[config.mk]
export PLATFORM = asap7
export DESIGN_NAME = apb_arbiter
export DESIGN_NICKNAME = d
export VERILOG_FILES = /design/src/rtl/apb_arbiter_pkg.sv /design/src/rtl/apb_timeout_counter.sv /design/src/rtl/apb_arbiter.sv
export SDC_FILE = /design/constraint.sdc
export NUM_CORES = 1
export LEC_CHECK = 0
export BUFFER_PORTS_ARGS = -buffer_cell BUFx2_ASAP7_75t_R
export CORE_MARGIN = 1
export CORE_UTILIZATION = 49
export CORNER = TC
export CTS_CLUSTER_DIAMETER = 20
export DETAILED_ROUTE_END_ITERATION = 8
export GPL_TIMING_DRIVEN = 0
export PLACE_DENSITY = 0.86
export SKIP_CTS_REPAIR_TIMING = 1
export SLEW_MARGIN = 20
export SYNTH_ARGS = -nofsm -noshare
export SYNTH_HDL_FRONTEND = slang
export SYNTH_HIERARCHICAL = 1
export SYNTH_MINIMUM_KEEP_SIZE = 0
export SYNTH_SLANG_ARGS = --single-unit
[constraint.sdc]
# times in ps, capacitances in fF
create_clock -name clk -period 310 [get_ports clk]
set_input_delay 62 -clock clk [delete_from_list [all_inputs] [get_ports clk]]
set_output_delay 62 -clock clk [all_outputs]
set_load 0.5 [all_outputs]
[src/rtl/apb_arbiter_pkg.sv]
// Shared types, grant IDs and default sizes for the two-master APB arbiter.
package apb_arbiter_pkg;

  localparam int DEFAULT_ADDR_WIDTH     = 32;
  localparam int DEFAULT_DATA_WIDTH     = 32;
  localparam int DEFAULT_TIMEOUT_CYCLES = 255;
  localparam int TIMEOUT_COUNT_WIDTH    = 16;

  typedef enum logic [1:0] {
    IDLE   = 2'd0,
    SETUP  = 2'd1,
    ACCESS = 2'd2,
    DONE   = 2'd3
  } arb_state_t;

  typedef logic grant_t;

  localparam grant_t GRANT_M0 = 1'b0;
  localparam grant_t GRANT_M1 = 1'b1;

  // Under contention the master that did not win last time gets the bus.
  function automatic grant_t pick_grant(input logic req_m0, input logic req_m1,
                                        input grant_t last_grant);
    if (req_m0 && req_m1) begin
      return (last_grant == GRANT_M0) ? GRANT_M1 : GRANT_M0;
    end else if (req_m1) begin
      return GRANT_M1;
    end else begin
      return GRANT_M0;
    end
  endfunction

endpackage

[src/rtl/apb_timeout_counter.sv]
// Access-phase watchdog counter: cleared in SETUP, counts stalled ACCESS cycles,
// flags expiry once the count reaches LIMIT.
module apb_timeout_counter
  import apb_arbiter_pkg::*;
#(
  parameter int LIMIT = DEFAULT_TIMEOUT_CYCLES
) (
  input  logic clk,
  input  logic resetn,
  input  logic clear,
  input  logic enable,
  output logic expired
);

  logic [TIMEOUT_COUNT_WIDTH-1:0] count;

  assign expired = (count == TIMEOUT_COUNT_WIDTH'(LIMIT));

  always_ff @(posedge clk or negedge resetn) begin
    if (!resetn) begin
      count <= '0;
    end else if (clear) begin
      count <= '0;
    end else if (enable && !expired) begin
      count <= count + TIMEOUT_COUNT_WIDTH'(1);
    end
  end

endmodule

[src/rtl/apb_arbiter.sv]
// Two-master APB3 arbiter: round-robin grant, clean slave-side replay, response to owner only.
// Define APB_ARBITER_TIMEOUT_EN to terminate hung slave accesses with an error.
module apb_arbiter
  import apb_arbiter_pkg::*;
#(
  parameter int ADDR_WIDTH     = DEFAULT_ADDR_WIDTH,
  parameter int DATA_WIDTH     = DEFAULT_DATA_WIDTH,
  parameter int TIMEOUT_CYCLES = DEFAULT_TIMEOUT_CYCLES
) (
  input  logic                  clk,
  input  logic                  resetn,
  input  logic [ADDR_WIDTH-1:0] m0_apb_paddr,
  input  logic                  m0_apb_psel,
  input  logic                  m0_apb_penable,
  input  logic                  m0_apb_pwrite,
  input  logic [DATA_WIDTH-1:0] m0_apb_pwdata,
  output logic [DATA_WIDTH-1:0] m0_apb_prdata,
  output logic                  m0_apb_pready,
  output logic                  m0_apb_pslverror,
  input  logic [ADDR_WIDTH-1:0] m1_apb_paddr,
  input  logic                  m1_apb_psel,
  input  logic                  m1_apb_penable,
  input  logic                  m1_apb_pwrite,
  input  logic [DATA_WIDTH-1:0] m1_apb_pwdata,
  output logic [DATA_WIDTH-1:0] m1_apb_prdata,
  output logic                  m1_apb_pready,
  output logic                  m1_apb_pslverror,
  output logic [ADDR_WIDTH-1:0] s_apb_paddr,
  output logic                  s_apb_psel,
  output logic                  s_apb_penable,
  output logic                  s_apb_pwrite,
  output logic [DATA_WIDTH-1:0] s_apb_pwdata,
  input  logic [DATA_WIDTH-1:0] s_apb_prdata,
  input  logic                  s_apb_pready,
  input  logic                  s_apb_pslverror
);

  arb_state_t            state;
  grant_t                owner;
  grant_t                last_grant;
  grant_t                next_grant;
  logic [DATA_WIDTH-1:0] prdata_q;
  logic                  timeout_expired;
  logic                  rsp_err;

  assign next_grant    = pick_grant(m0_apb_psel, m1_apb_psel, last_grant);
  assign m0_apb_prdata = prdata_q;
  assign m1_apb_prdata = prdata_q;
  assign rsp_err       = s_apb_pready ? s_apb_pslverror : 1'b1;

  // Requests are psel alone, so the masters' own access-phase flag is never looked at.
  logic unused_penable;
  assign unused_penable = m0_apb_penable | m1_apb_penable;

`ifdef APB_ARBITER_TIMEOUT_EN
  apb_timeout_counter #(
    .LIMIT(TIMEOUT_CYCLES)
  ) u_timeout (
    .clk    (clk),
    .resetn (resetn),
    .clear  (state == SETUP),
    .enable ((state == ACCESS) && !s_apb_pready),
    .expired(timeout_expired)
  );
`else
  assign timeout_expired = 1'b0;
  logic unused_timeout_cfg;
  assign unused_timeout_cfg = ^TIMEOUT_CYCLES;
`endif

  // Slave pready takes priority over a watchdog expiry arriving in the same cycle.
  always_ff @(posedge clk or negedge resetn) begin
    if (!resetn) begin
      state            <= IDLE;
      owner            <= GRANT_M0;
      last_grant       <= GRANT_M1;
      prdata_q         <= '0;
      s_apb_paddr      <= '0;
      s_apb_psel       <= 1'b0;
      s_apb_penable    <= 1'b0;
      s_apb_pwrite     <= 1'b0;
      s_apb_pwdata     <= '0;
      m0_apb_pready    <= 1'b0;
      m1_apb_pready    <= 1'b0;
      m0_apb_pslverror <= 1'b0;
      m1_apb_pslverror <= 1'b0;
    end else begin
      m0_apb_pready    <= 1'b0;
      m1_apb_pready    <= 1'b0;
      m0_apb_pslverror <= 1'b0;
      m1_apb_pslverror <= 1'b0;
      case (state)
        IDLE: begin
          if (m0_apb_psel || m1_apb_psel) begin
            owner        <= next_grant;
            s_apb_paddr  <= (next_grant == GRANT_M1) ? m1_apb_paddr  : m0_apb_paddr;
            s_apb_pwrite <= (next_grant == GRANT_M1) ? m1_apb_pwrite : m0_apb_pwrite;
            s_apb_pwdata <= (next_grant == GRANT_M1) ? m1_apb_pwdata : m0_apb_pwdata;
            s_apb_psel   <= 1'b1;
            state        <= SETUP;
          end
        end
        SETUP: begin
          s_apb_penable <= 1'b1;
          state         <= ACCESS;
        end
        ACCESS: begin
          if (s_apb_pready || timeout_expired) begin
            s_apb_psel    <= 1'b0;
            s_apb_penable <= 1'b0;
            prdata_q      <= (s_apb_pready && !s_apb_pwrite) ? s_apb_prdata : '0;
            state         <= DONE;
            if (owner == GRANT_M1) begin
              m1_apb_pready    <= 1'b1;
              m1_apb_pslverror <= rsp_err;
            end else begin
              m0_apb_pready    <= 1'b1;
              m0_apb_pslverror <= rsp_err;
            end
          end
        end
        DONE: begin
          last_grant <= owner;
          state      <= IDLE;
        end
        default: state <= IDLE;
      endcase
    end
  end

endmodule
# Yosys cells after proc, flatten, opt, wreduce, memory -nomap -nowiden
# Cells that the tools add are included.
# W data, S select, Z words.
dict set report totals {
  regBits 107
  latchBits 0
  ram_bits 0
  rom_bits 0
  out_inout_bits 135
  memories 0
}
dict set report op_classes {
  addsub 0
  multipliers 0
  div_mod_pow 0
  n_lt_le_gt_ge 0
  eq_ne 5
  shift 0
  muxes 26
  bitwise 0
  n_reduce_logical 12
}
# cell n
set ops {}
lappend ops {{$mux W32} 3}
lappend ops {{$mux W1} 18}
lappend ops {{$pmux W2 S4} 1}
lappend ops {{$reduce_and A2 Y1} 4}
lappend ops {{$eq A2 B2 Y1 const B} 2}
lappend ops {{$mux W2} 2}
lappend ops {{$ne A2 B2 Y1 const B} 2}
lappend ops {{$pmux W1 S2} 2}
lappend ops {{$reduce_bool A2 Y1} 2}
lappend ops {{$reduce_and A3 Y1} 1}
lappend ops {{$eq A2 B1 Y1 const B} 1}
lappend ops {{$logic_and A1 B1 Y1} 2}
lappend ops {{$logic_not A2 Y1} 1}
lappend ops {{$logic_not A1 Y1} 1}
lappend ops {{$logic_or A1 B1 Y1} 1}

# Depth between registers and ports, before layout
# Gate-level depths: netlist of the first run.
dict set report logic_depth {
  word_depth 3
  depth_mapped 8
}

# Worst setup path after synthesis of the first run
# OpenSTA, ideal clock, no wires.
dict set report synth_timing {
  path_type {reg-to-reg}
  startpoint {register state[1]}
  endpoint {register prdata_q[23], in the netlist m0_apb_prdata[23]}
  setup_ps 19.2
  t_arrival_ps 227.1
  t_required_ps 290.8
  path_slack_ps 63.7
  path_stages_with_launch 7
  synth_period_minus_slack_ps 246.3
  cell_sequence {DFFASRHQNx1 > INVx1 > AND3x1 > BUFx2 > BUFx2 > AND3x1 > AO21x1}
}
dict set report synth_between {
  elab_chain_len 2
}
# element line_no
set synth_lines {}
lappend synth_lines {{start: declaration} apb_arbiter.sv:38} ;# arb_state_t state;
lappend synth_lines {{start signal: assignment} apb_arbiter.sv:74} ;# state <= IDLE;
lappend synth_lines {{start signal: assignment} apb_arbiter.sv:100} ;# state <= SETUP;
lappend synth_lines {{start signal: assignment} apb_arbiter.sv:105} ;# state <= ACCESS;
lappend synth_lines {{$eq A2 B2 Y1} apb_arbiter.sv:92} ;# case (state)
lappend synth_lines {{$reduce_and A2 Y1 (no source line)} -}
lappend synth_lines {{end signal: assignment} apb_arbiter.sv:111} ;# prdata_q <= (s_apb_pready && !s_apb_pwrite) ? s_apb_prdata : '0;
lappend synth_lines {{end: declaration} apb_arbiter.sv:42} ;# logic [DATA_WIDTH-1:0] prdata_q;
# No other way between the ends.
# A chain may end at the register's enable or synchronous reset.

# Final worst setup path of the first run
dict set report layout_timing {
  startpoint {register s_apb_pwrite}
  endpoint {output s_apb_pwrite}
}
# element line_no
set layout_rtl {}
lappend layout_rtl {{start: declaration} apb_arbiter.sv:31} ;# output logic s_apb_pwrite,
lappend layout_rtl {{start signal: assignment} apb_arbiter.sv:97} ;# s_apb_pwrite <= (next_grant == GRANT_M1) ? m1_apb_pwrite : m0_apb_pwrite;
# No word-level cell between the ends.

==> results of run 1 <==
==> flip-flops by register name (all words and copies together), names as in the netlist <==
signal	count
s_apb_psel	1
m0_apb_pready	1
m0_apb_prdata	32
m1_apb_pslverror	1
state	2
s_apb_paddr	32
s_apb_pwrite	1
last_grant	1
s_apb_penable	1
owner	1
s_apb_pwdata	32
m1_apb_pready	1
m0_apb_pslverror	1
==> layout make-up <==
class / count / area, um^2 / area share, %
sequential: 107 / 40.6 / 35.7
buffer: 73 / 5.98 / 5.26
clock buffer: 13 / 1.44 / 1.27
clock inverter: 3 / 0.248 / 0.218
tie: 107 / 4.68 / 4.12
inverter: 108 / 4.74 / 4.17
timing repair buffer: 305 / 23.0 / 20.2
tap: 94 / 2.74 / 2.41
multi-input combinational: 278 / 30.3 / 26.6
==> final timing paths <==
check | start | endpoint | depth (start not counted)
min reg2reg | s_apb_paddr[9] | s_apb_paddr[9] | 1
max in group asynchronous | resetn | s_apb_pwdata[7] | 4
min in group asynchronous | resetn | m0_apb_prdata[18] | 2
min | s_apb_pslverror | m1_apb_pslverror | 2
max | s_apb_pwrite | s_apb_pwrite | 4
max reg2reg | state[1] | m0_apb_prdata[12] | 6
==> per-stage QoR <==
| step | area, um^2 | power (mW) | instances |
|---|---|---|---|
| 3_5_place_dp | 112 | 1.96 | 1071 |
| 3_3_place_gp | 111 | 1.95 | 1069 |
| 2_1_floorplan | 86.2 | 1.54 | 673 |
| 6_report | 114 | 2.16 | 1088 |
| 5_1_grt | 114 | 2.25 | 1088 |
| 4_1_cts | 114 | 2.17 | 1087 |
==> logic make-up (layout without fill, tap and decap cells) <==
family | after synthesis | after routing | synth area share [%]
buffers and inverters | 181 | 502 | 13.1
AOI/OAI and AO/OA | 169 | 169 | 25.3
and+or+nand+nor | 108 | 108 | 11.6
DFF | 107 | 107 | 49.7
other | 1 | 107 | 0.0536
xor gates and xnor gates | 1 | 1 | 0.197
==> per-layer routing <==
layer	share of wire, %	vias up	GRT usage, %
M1	-	2534	-
M2	32	3433	24.1
M3	41	542	19.3
M4	17	150	7.17
M5	8.9	2	6.59
M6	0	0	0
M7	0	-	0
==> cells in the final DEF (no fill, tap or decap), drive strengths merged, types with 33 or more instances in the layout <==
cell and count:
DFFASRHQN 107, AND3 36, AOI22 66, TIEHI 107, INV 111, AOI21 65
NAND2 66, BUF 391, AO21 33
==> worst reg2reg max path, stage delays in order (launching register included) <==
cell	delay [ps]
DFFASRHQNx1	79
INVx1	32
AND3x1	30
BUFx2	31
BUFx2	39
AND3x1	31
AO21x1	17
==> power groups by stage <==
stage                     clock network [mW]  logic (mW)  registers [mW]
after global placement                     0        1.12           0.825
final                                  0.220        1.13           0.812
after floorplan                            0       0.729           0.810
after global routing                   0.234        1.20           0.823
after CTS                              0.222        1.14           0.813
after detailed placement                   0        1.14           0.826
==> load_flow_metrics.sql, run 1 <==
INSERT INTO impl_metrics (metric_group, metric, value, unit) VALUES
('grt', 'grt_start_max_net_pins', '46', ''),
('clock_network', 'buffer_type_at_the_clock_tree_root', 'BUFx4', ''),
('worst_setup_path', 'critPathBufInv', '4', ''),
('floorplan', 'initial_core_util', '50.0', '%'),
('logic_synthesis', 'synthesis.instances', '567', ''),
('sta', 'hold_viol', '0', ''),
('sta', 'period_needed', '294', 'ps'),
('final_layout', 'syn2layout_area_growth', '39.3', '%'),
('sta', 'final-max-slew-violation-count', '0', ''),
('route', 'drc', '0', ''),
('sta', 'grt_setup_unrepaired', 'no', ''),
('route', 'detailedRoute.firstIterationViolations', '166', ''),
('logic_synthesis', 'synth.yosys.seq_area_share', '49.7', '%'),
('clock_network', 'cts.reportedPaths.clkPinSlew', '29', 'ps'),
('logic_synthesis', 'postSynthRegisterBits', '107', ''),
('sta', 'timing_worst_slew_pin_value', '82.4', 'ps'),
('sta', 'finalCritPeriodShare', '94.9', '%'),
('clock_network', 'numCtsBuffers', '9', ''),
('worst_setup_path', 'required', '248', 'ps'),
('clock_network', 'cts_buffer_depth', '2', ''),
('worst_setup_path', 'cp_max_fo', '10', ''),
('sta', 'totalNegativeSetupSlack', '0', 'ps'),
('power_and_ir_drop', 'p_int', '1.33', 'mW'),
('outcome', 'run_status', 'finished, final reports clean', ''),
('final_layout', 'antenna_cells', '0', ''),
('power_and_ir_drop', 'cellPowerDensity', '19000', 'nW/um^2'),
('power_and_ir_drop', 'combinationalPowerShare', '52.3', '%'),
('route', 'm3RoutedLength', '849', 'um'),
('clock_network', 'cts.sink_count', '107', ''),
('power_and_ir_drop', 'clockPowerShare', '10.2', '%'),
('floorplan', 'placeableCoreArea', '163', 'um^2'),
('logic_synthesis', 'async_flop_share', '100', '%'),
('power_and_ir_drop', 'switching_share', '38.4', '%'),
('worst_setup_path', 'path_cells', 'BUFx2, BUFx2, INVx1, BUFx2', ''),
('logic_synthesis', 'ys_top_cells_by_count', '107 x DFFASRHQNx1, 107 x INVx1, 66 x AOI22x1, 66 x NAND2x1, 65 x AOI21x1', ''),
('floorplan', 'chipHeight', '14.9', 'um'),
('grt', 'track_usage', '11.4', '%'),
('place', 'dp_hpwl', '1.68', 'mm'),
('worst_setup_path', 'r2r_slack', '34', 'ps'),
('route', 'via_per_inst', '6.12', ''),
('worst_setup_path', 'worstSetupPathType', 'register to primary output', ''),
('worst_setup_path', 'crit_path_start_kind', 'register', ''),
('route', 'via_count', '6661', ''),
('worst_setup_path', 'worst_path_max_delay_cell', 'DFFASRHQNx1', ''),
('place', 'number_of_port_buffers', '302', ''),
('floorplan', 'std_cell_rows', '47', ''),
('power_and_ir_drop', 'power.switching', '0.830', 'mW'),
('logic_synthesis', 'netlist_area', '81.6', 'um^2'),
('sta', 'fmax', '3.40', 'GHz'),
('final_layout', 'fillers', '829', ''),
('sta', 'finalSetupViolCount', '0', ''),
('logic_synthesis', 'yosysWarningCount', '32', ''),
('clock_network', 'h_tree_depth', '3', ''),
('floorplan', 'die_width', '14.9', 'um'),
('logic_synthesis', 'synth_top_flop_cell', 'DFFASRHQNx1', ''),
('power_and_ir_drop', 'peakVddDrop', '4.46', 'mV'),
('hold_path', 'min_path_type', 'input port to register', ''),
('grt', 'global_route.overflow_total', '0', ''),
('sta', 'worst_hold_slack', '8.77', 'ps'),
('power_and_ir_drop', 'seq_power_share', '37.5', '%'),
('route', 'dr_wl_m4', '353', 'um'),
('place', 'gpl.final_weighted_congestion', '0.606', ''),
('final_layout', 'utilization', '69.7', '%'),
('route', 'antenna_left', '0', ''),
('worst_setup_path', 'critical-path-top-cell-by-count', 'BUFx2', ''),
('clock_network', 'cts_tree', 'done', ''),
('floorplan', 'floorplan.io_pins', '305', ''),
('flow_run', 'max_cap_violations', '0', ''),
('logic_synthesis', 'yosys.area.top_type_share', '49.7', '%'),
('grt', 'via_count_of_the_first_global_routing_pass', '6442', ''),
('logic_synthesis', 'syn_area_per_cell', '0.144', 'um^2');
Power figures use the tool's default switching activity.
==> run 2, diff against run 1 <==
- CELL_PAD_IN_SITES_DETAIL_PLACEMENT: not set -> 0
- CELL_PAD_IN_SITES_GLOBAL_PLACEMENT: not set -> 1
- CORE_UTILIZATION: 49 -> 37
==> run 2 against run 1 <==
Compared with the run above: die area is 28% higher; combinational power hardly changed; largest cell class unchanged; sequential cell count stayed put; clock power is 7% higher; critical endpoint unchanged; total power is 0.61% higher; critical path depth stayed put; clock-buffer cell count is 1 higher; worst hold slack better by 1.1 ps.
==> load_flow_metrics.sql, run 2 (same netlist as run 1, synthesis figures left out) <==
INSERT INTO impl_metrics (metric_group, metric, value, unit) VALUES
('outcome', 'run_status', 'finished, final reports clean', ''),
('floorplan', 'die_area', '284', 'um^2'),
('final_layout', 'fillers', '1266', ''),
('worst_setup_path', 'critPathTopFamily', 'buffers and inverters', ''),
('grt', 'via_count_of_the_first_global_routing_pass', '6448', ''),
('worst_setup_path', 'path_cells', 'BUFx2, BUFx2, INVx1, BUFx2', ''),
('clock_network', 'clock_latency', '66', 'ps'),
('power_and_ir_drop', 'power.leakage', '78.3', 'nW'),
('worst_setup_path', 'critPathLaunch', 's_apb_pwrite', ''),
('clock_network', 'cts_buffer_depth', '2', ''),
('worst_setup_path', 'cp_max_fo', '10', ''),
('power_and_ir_drop', 'cellPowerDensity', '19100', 'nW/um^2'),
('worst_setup_path', 'critPathBufInv', '4', ''),
('clock_network', 'buffer_type_at_the_clock_tree_root', 'BUFx4', ''),
('power_and_ir_drop', 'clockPowerShare', '10.8', '%'),
('worst_setup_path', 'critical-path-top-cell-by-count', 'BUFx2', ''),
('worst_setup_path', 'crit_path_start_kind', 'register', ''),
('power_and_ir_drop', 'switching_share', '38.2', '%'),
('sta', 'worst_slew_margin_rel', '71.1', '%'),
('worst_setup_path', 'worstSetupPathType', 'register to primary output', ''),
('route', 'via_count', '6763', ''),
('grt', 'grt_start_max_net_pins', '47', ''),
('sta', 'finalSetupViolCount', '0', ''),
('sta', 'finalCritPeriodShare', '94.2', '%'),
('power_and_ir_drop', 'combinationalPowerShare', '51.9', '%'),
('worst_setup_path', 'crit_path_end_kind', 'primary output', ''),
('sta', 'fmax', '3.42', 'GHz'),
('sta', 'totalNegativeSetupSlack', '0', 'ps'),
('hold_path', 'min_path_type', 'input port to register', ''),
('power_and_ir_drop', 'seq_power_share', '37.3', '%'),
('power_and_ir_drop', 'power', '2.18', 'mW'),
('floorplan', 'die_width', '16.8', 'um'),
('clock_network', 'cts_tree', 'done', ''),
('floorplan', 'initial_core_util', '37.8', '%'),
('route', 'routed_wl', '2.19', 'mm'),
('sta', 'period_needed', '292', 'ps'),
('worst_setup_path', 'regToRegEndpoint', 'm0_apb_prdata[9]', ''),
('place', 'place_inst', '1085', ''),
('worst_setup_path', 'r2r_slack', '36', 'ps'),
('worst_setup_path', 'worst_path_max_delay_cell', 'DFFASRHQNx1', ''),
('worst_setup_path', 'critical_path_sink', 's_apb_pwrite', ''),
('final_layout', 'multi_input_gate_area_in_the_final_layout', '30.3', 'um^2'),
('grt', 'global_route.overflow_total', '0', ''),
('sta', 'final-max-slew-violation-count', '0', ''),
('worst_setup_path', 'required', '248', 'ps'),
('sta', 'timing_worst_slew_pin_value', '92.4', 'ps'),
('final_layout', 'final_cell_mix', '360 x BUFx2, 107 x INVx1, 107 x DFFASRHQNx1, 107 x TIEHIx1', ''),
('sta', 'final.setup_skew', '4.18', 'ps'),
('final_layout', 'syn2layout_area_growth', '40.0', '%'),
('floorplan', 'std_cell_rows', '54', ''),
('place', 'dp_hpwl', '1.75', 'mm'),
('worst_setup_path', 'critical-path-max-stage-delay', '61', 'ps'),
('sta', 'grt_setup_unrepaired', 'no', ''),
('clock_network', 'cts.sink_count', '107', ''),
('worst_setup_path', 'critical_path_cell_count', '4', ''),
('final_layout', 'ff_latch_area', '40.6', 'um^2'),
('place', 'number_of_port_buffers', '302', ''),
('final_layout', 'antenna_cells', '0', ''),
('sta', 'worst_hold_slack', '9.82', 'ps'),
('clock_network', 'h_tree_depth', '3', ''),
('clock_network', 'cts.reportedPaths.clkPinSlew', '29', 'ps'),
('floorplan', 'chipHeight', '16.8', 'um'),
('floorplan', 'floorplan.io_pins', '305', ''),
('route', 'antenna_left', '0', ''),
('grt', 'track_usage', '9.26', '%'),
('power_and_ir_drop', 'p_int', '1.35', 'mW'),
('sta', 'hold_viol', '0', ''),
('grt', 'grt_first_pass_wirelength', '3.34', 'mm'),
('route', 'drc', '0', ''),
('place', 'gpl.final_weighted_congestion', '0.543', ''),
('route', 'detail_route.first_pass.iterations', '4', ''),
('worst_setup_path', 'r2r_cells', '6', ''),
('route', 'routed_wire_length_per_instance', '1.99', 'um'),
('route', 'detailedRoute.firstIterationViolations', '111', ''),
('final_layout', 'num-nets-final', '1159', ''),
('power_and_ir_drop', 'power.switching', '0.831', 'mW'),
('final_layout', 'drive_above_1_share', '40.2', '%'),
('final_layout', 'mostFrequentLayoutCell', 'BUFx2', ''),
('clock_network', 'numCtsBuffers', '9', ''),
('worst_setup_path', 'crit-reg2reg-launch', 'state[1]', ''),
('route', 'via_per_inst', '6.14', ''),
('power_and_ir_drop', 'peakVddDrop', '4.61', 'mV'),
('final_layout', 'utilization', '52.9', '%'),
('flow_run', 'max_cap_violations', '0', ''),
('final_layout', 'final_cells', '1102', ''),
('floorplan', 'placeableCoreArea', '216', 'um^2'),
('worst_setup_path', 'critical_path_arrival', '230', 'ps');
## run 2: cell count changes in the layout (fill, tap and decap cells not counted), sizes merged
cell,before,now
BUF,391,392
INV,111,110
## run 2: area by class of cell
type | instances | share of cell area, %
Multi-Input combinational cell | 278 | 26.5
Clock buffer | 14 | 1.44
Buffer | 73 | 5.23
Tie cell | 107 | 4.10
Clock inverter | 2 | 0.166
Sequential cell | 107 | 35.5
Inverter | 108 | 4.15
Timing Repair Buffer | 305 | 20.1
Tap cell | 108 | 2.76
## run 2: stage by stage
stage,setup WS (ps),area [um^2]
5_1_grt,1.32,114
6_report,18.0,114
3_5_place_dp,34.6,112
2_1_floorplan,63.7,86.2
3_3_place_gp,-38.7,111
4_1_cts,12.5,114
## run 2: power groups by stage
stage                     Clock [mW]  Combinational [mW]  Sequential [mW]
after floorplan                    0               0.729            0.810
after global placement             0                1.13            0.826
after detailed placement           0                1.14            0.826
after CTS                      0.241                1.14            0.813
after global routing           0.251                1.20            0.824
final                          0.236                1.13            0.811
## run 2: metal layers
metal  routed length, um  up-vias  global-route usage [%]
M1                     -     2534                       -
M2                   769     3526                    19.9
M3                   892      536                    16.0
M4                   345      167                    5.49
M5                   186        0                    4.99
M6                     0        0                       0
M7                     0        -                       0
## run 2: worst reg2reg max path, stage by stage, from the launching register on
cell         delay [ps]
DFFASRHQNx1          78
INVx1                31
AND3x1               30
BUFx2                31
BUFx2                40
AND3x1               29
AO21x1               17
## run 2: worst min path at each step
stage,start,end,cells past startpoint
2_1_floorplan,resetn,last_grant,0
3_3_place_gp,s_apb_paddr[11],s_apb_paddr[11],1
3_5_place_dp,s_apb_pwdata[3],s_apb_pwdata[3],1
4_1_cts,resetn,m0_apb_prdata[20],1
5_1_grt,s_apb_pslverror,m0_apb_pslverror,2
6_report,s_apb_pslverror,m0_apb_pslverror,2
==> run 3, diff against run 2 <==
- CORE_ASPECT_RATIO: not set -> 1.25
- PLACE_DENSITY: 0.86 -> not set
- PLACE_DENSITY_LB_ADDON: not set -> 0.1
==> run 3 against run 2 <==
Compared with the run above: combinational power barely moved; non-clock buffer count did not move; sequential share of layout area barely moved; critical path type unchanged.
==> load_flow_metrics.sql, run 3 (same netlist as run 1, synthesis figures left out) <==
INSERT INTO impl_metrics (metric_group, metric, value, unit) VALUES
('outcome', 'run_status', 'finished, final reports clean', ''),
('grt', 'track_usage', '9.28', '%'),
('grt', 'global_route.overflow_total', '0', ''),
('route', 'detailedRoute.firstIterationViolations', '92', ''),
('power_and_ir_drop', 'combinationalPowerShare', '52.7', '%'),
('floorplan', 'initial_core_util', '37.4', '%'),
('floorplan', 'die_width', '15.3', 'um'),
('power_and_ir_drop', 'power.switching', '0.825', 'mW'),
('worst_setup_path', 'critical-path-max-stage-delay', '59', 'ps'),
('sta', 'hold_viol', '0', ''),
('power_and_ir_drop', 'switching_share', '38.6', '%'),
('grt', 'grt_start_max_net_pins', '40', ''),
('worst_setup_path', 'crit_path_start_kind', 'register', ''),
('power_and_ir_drop', 'p_int', '1.31', 'mW'),
('clock_network', 'cts.reportedPaths.clkPinSlew', '30', 'ps'),
('route', 'dr_wl_m4', '295', 'um'),
('hold_path', 'min_path_type', 'input port to register', ''),
('floorplan', 'floorplan.io_pins', '305', ''),
('worst_setup_path', 'worst_path_max_delay_cell', 'DFFASRHQNx1', ''),
('sta', 'finalSetupViolCount', '0', ''),
('final_layout', 'antenna_cells', '0', ''),
('worst_setup_path', 'required', '248', 'ps'),
('floorplan', 'std_cell_rows', '61', ''),
('sta', 'worst_slew_margin_rel', '68.9', '%'),
('floorplan', 'placeableCoreArea', '218', 'um^2'),
('worst_setup_path', 'r2r_slack', '40', 'ps'),
('power_and_ir_drop', 'cellPowerDensity', '18700', 'nW/um^2'),
('route', 'drc', '0', ''),
('final_layout', 'mostFrequentLayoutCell', 'BUFx2', ''),
('worst_setup_path', 'regToRegEndpoint', 'm0_apb_prdata[16]', ''),
('worst_setup_path', 'path_cells', 'BUFx2, BUFx2, INVx1, BUFx2', ''),
('floorplan', 'chipHeight', '18.6', 'um'),
('route', 'm3RoutedLength', '924', 'um'),
('final_layout', 'drive_above_1_share', '40.2', '%'),
('power_and_ir_drop', 'power.leakage', '77.4', 'nW'),
('sta', 'worst_hold_slack', '8.89', 'ps'),
('place', 'placed_area', '113', 'um^2'),
('place', 'gpl.final_weighted_congestion', '0.561', ''),
('worst_setup_path', 'critPathBufInv', '4', ''),
('clock_network', 'buffer_type_at_the_clock_tree_root', 'BUFx4', ''),
('sta', 'period_needed', '292', 'ps'),
('place', 'dp_hpwl', '1.75', 'mm'),
('place', 'number_of_port_buffers', '302', ''),
('grt', 'grt_first_pass_wirelength', '3.31', 'mm'),
('sta', 'final.setup_skew', '4.13', 'ps'),
('grt', 'via_count_of_the_first_global_routing_pass', '6358', ''),
('final_layout', 'final_cell_mix', '360 x BUFx2, 107 x INVx1, 107 x DFFASRHQNx1, 107 x TIEHIx1', ''),
('worst_setup_path', 'r2r_cells', '6', ''),
('clock_network', 'h_tree_depth', '3', ''),
('final_layout', 'num-nets-final', '1159', ''),
('worst_setup_path', 'critical_path_cell_count', '4', ''),
('sta', 'grt_setup_unrepaired', 'no', ''),
('route', 'm2Wirelength', '751', 'um'),
('worst_setup_path', 'critical_path_arrival', '230', 'ps'),
('power_and_ir_drop', 'seq_power_share', '37.9', '%'),
('worst_setup_path', 'cp_max_fo', '10', ''),
('worst_setup_path', 'critical-path-top-cell-by-count', 'BUFx2', ''),
('worst_setup_path', 'critPathLaunch', 's_apb_pwrite', ''),
('floorplan', 'die_area', '284', 'um^2'),
('route', 'detail_route.first_pass.iterations', '4', ''),
('sta', 'fmax', '3.43', 'GHz'),
('worst_setup_path', 'critPathTopFamily', 'buffers and inverters', ''),
('final_layout', 'design_area', '114', 'um^2'),
('worst_setup_path', 'critical_path_sink', 's_apb_pwrite', ''),
('clock_network', 'cts.sink_count', '107', ''),
('route', 'via_per_inst', '5.95', ''),
('clock_network', 'numCtsBuffers', '9', ''),
('sta', 'finalCritPeriodShare', '94.1', '%'),
('final_layout', 'syn2layout_area_growth', '39.8', '%'),
('sta', 'timing_worst_slew_pin_value', '99.7', 'ps'),
('clock_network', 'cts_buffer_depth', '2', ''),
('worst_setup_path', 'crit_path_end_kind', 'primary output', ''),
('route', 'antenna_left', '0', ''),
('worst_setup_path', 'worstSetupPathType', 'register to primary output', ''),
('power_and_ir_drop', 'peakVddDrop', '4.14', 'mV'),
('sta', 'final-max-slew-violation-count', '0', ''),
('worst_setup_path', 'crit-reg2reg-launch', 'state[1]', ''),
('route', 'routed_wire_length_per_instance', '1.95', 'um'),
('clock_network', 'cts_tree', 'done', ''),
('clock_network', 'clock_latency', '66', 'ps'),
('power_and_ir_drop', 'clockPowerShare', '9.4', '%'),
('flow_run', 'max_cap_violations', '0', ''),
('route', 'routed_wl', '2.17', 'mm'),
('route', 'via_count', '6629', '');
-- run 3: changes by cell type in the layout (fill, tap and decap cells not counted), sizes merged --
cell and change:
BUF -3, INV +2
-- run 3: power by group through the flow --
| stage | Combinational [mW] | Sequential, mW | Clock [mW] |
|---|---|---|---|
| 2_1_floorplan | 0.729 | 0.810 | 0 |
| 4_1_cts | 1.14 | 0.811 | 0.206 |
| 5_1_grt | 1.20 | 0.822 | 0.216 |
| 3_5_place_dp | 1.14 | 0.825 | 0 |
| 6_report | 1.13 | 0.810 | 0.200 |
| 3_3_place_gp | 1.14 | 0.826 | 0 |
-- run 3: worst register-to-register path, delay by kind of cell, from the launching register on --
kind / cells / stage delay (ps)
and+or+nand+nor: 2 / 59
DFF: 1 / 78
buffers and inverters: 3 / 100
AOI/OAI and AO/OA: 1 / 16
-- run 3: area by class of cell --
type	count	area [um^2]
clock inverter	4	0.335
timing repair buffer	305	22.9
sequential	107	40.6
buffer	73	5.98
clock buffer	11	1.06
tap	122	3.56
inverter	108	4.74
fill	1318	104
tie	107	4.68
multi-input combinational	278	30.3
-- run 3: how the worst min path moves through the flow --
stage,start,end,cells past startpoint
final,s_apb_pslverror,m1_apb_pslverror,2
after global placement,s_apb_pwdata[10],s_apb_pwdata[10],1
after detailed placement,s_apb_pwdata[19],s_apb_pwdata[19],1
after global routing,s_apb_pslverror,m1_apb_pslverror,2
after floorplan,resetn,last_grant,0
after CTS,resetn,m0_apb_prdata[28],1
-- run 3: per-stage QoR --
| step | instances | power (mW) | setup TNS (ps) | util, % | setup slack, ps |
|---|---|---|---|---|---|
| floorplan | 673 | 1.54 | 0 | - | 63.7 |
| global placement | 1097 | 1.96 | -31.8 | 51.3 | -31.8 |
| detailed placement | 1099 | 1.97 | 0 | 51.7 | 35.1 |
| CTS | 1114 | 2.16 | 0 | 52.3 | 12.3 |
| global route | 1115 | 2.24 | 0 | 52.3 | 3.28 |
| finish | 1115 | 2.14 | 0 | 52.3 | 18.4 |
-- run 3: layer usage --
layer	up-vias	part of all wire, %	track usage [%]
M7	-	0	0
M6	4	0	0
M5	4	9.2	5.32
M4	178	14	4.93
M3	461	43	16.6
M2	3449	35	19.6
M1	2533	-	-
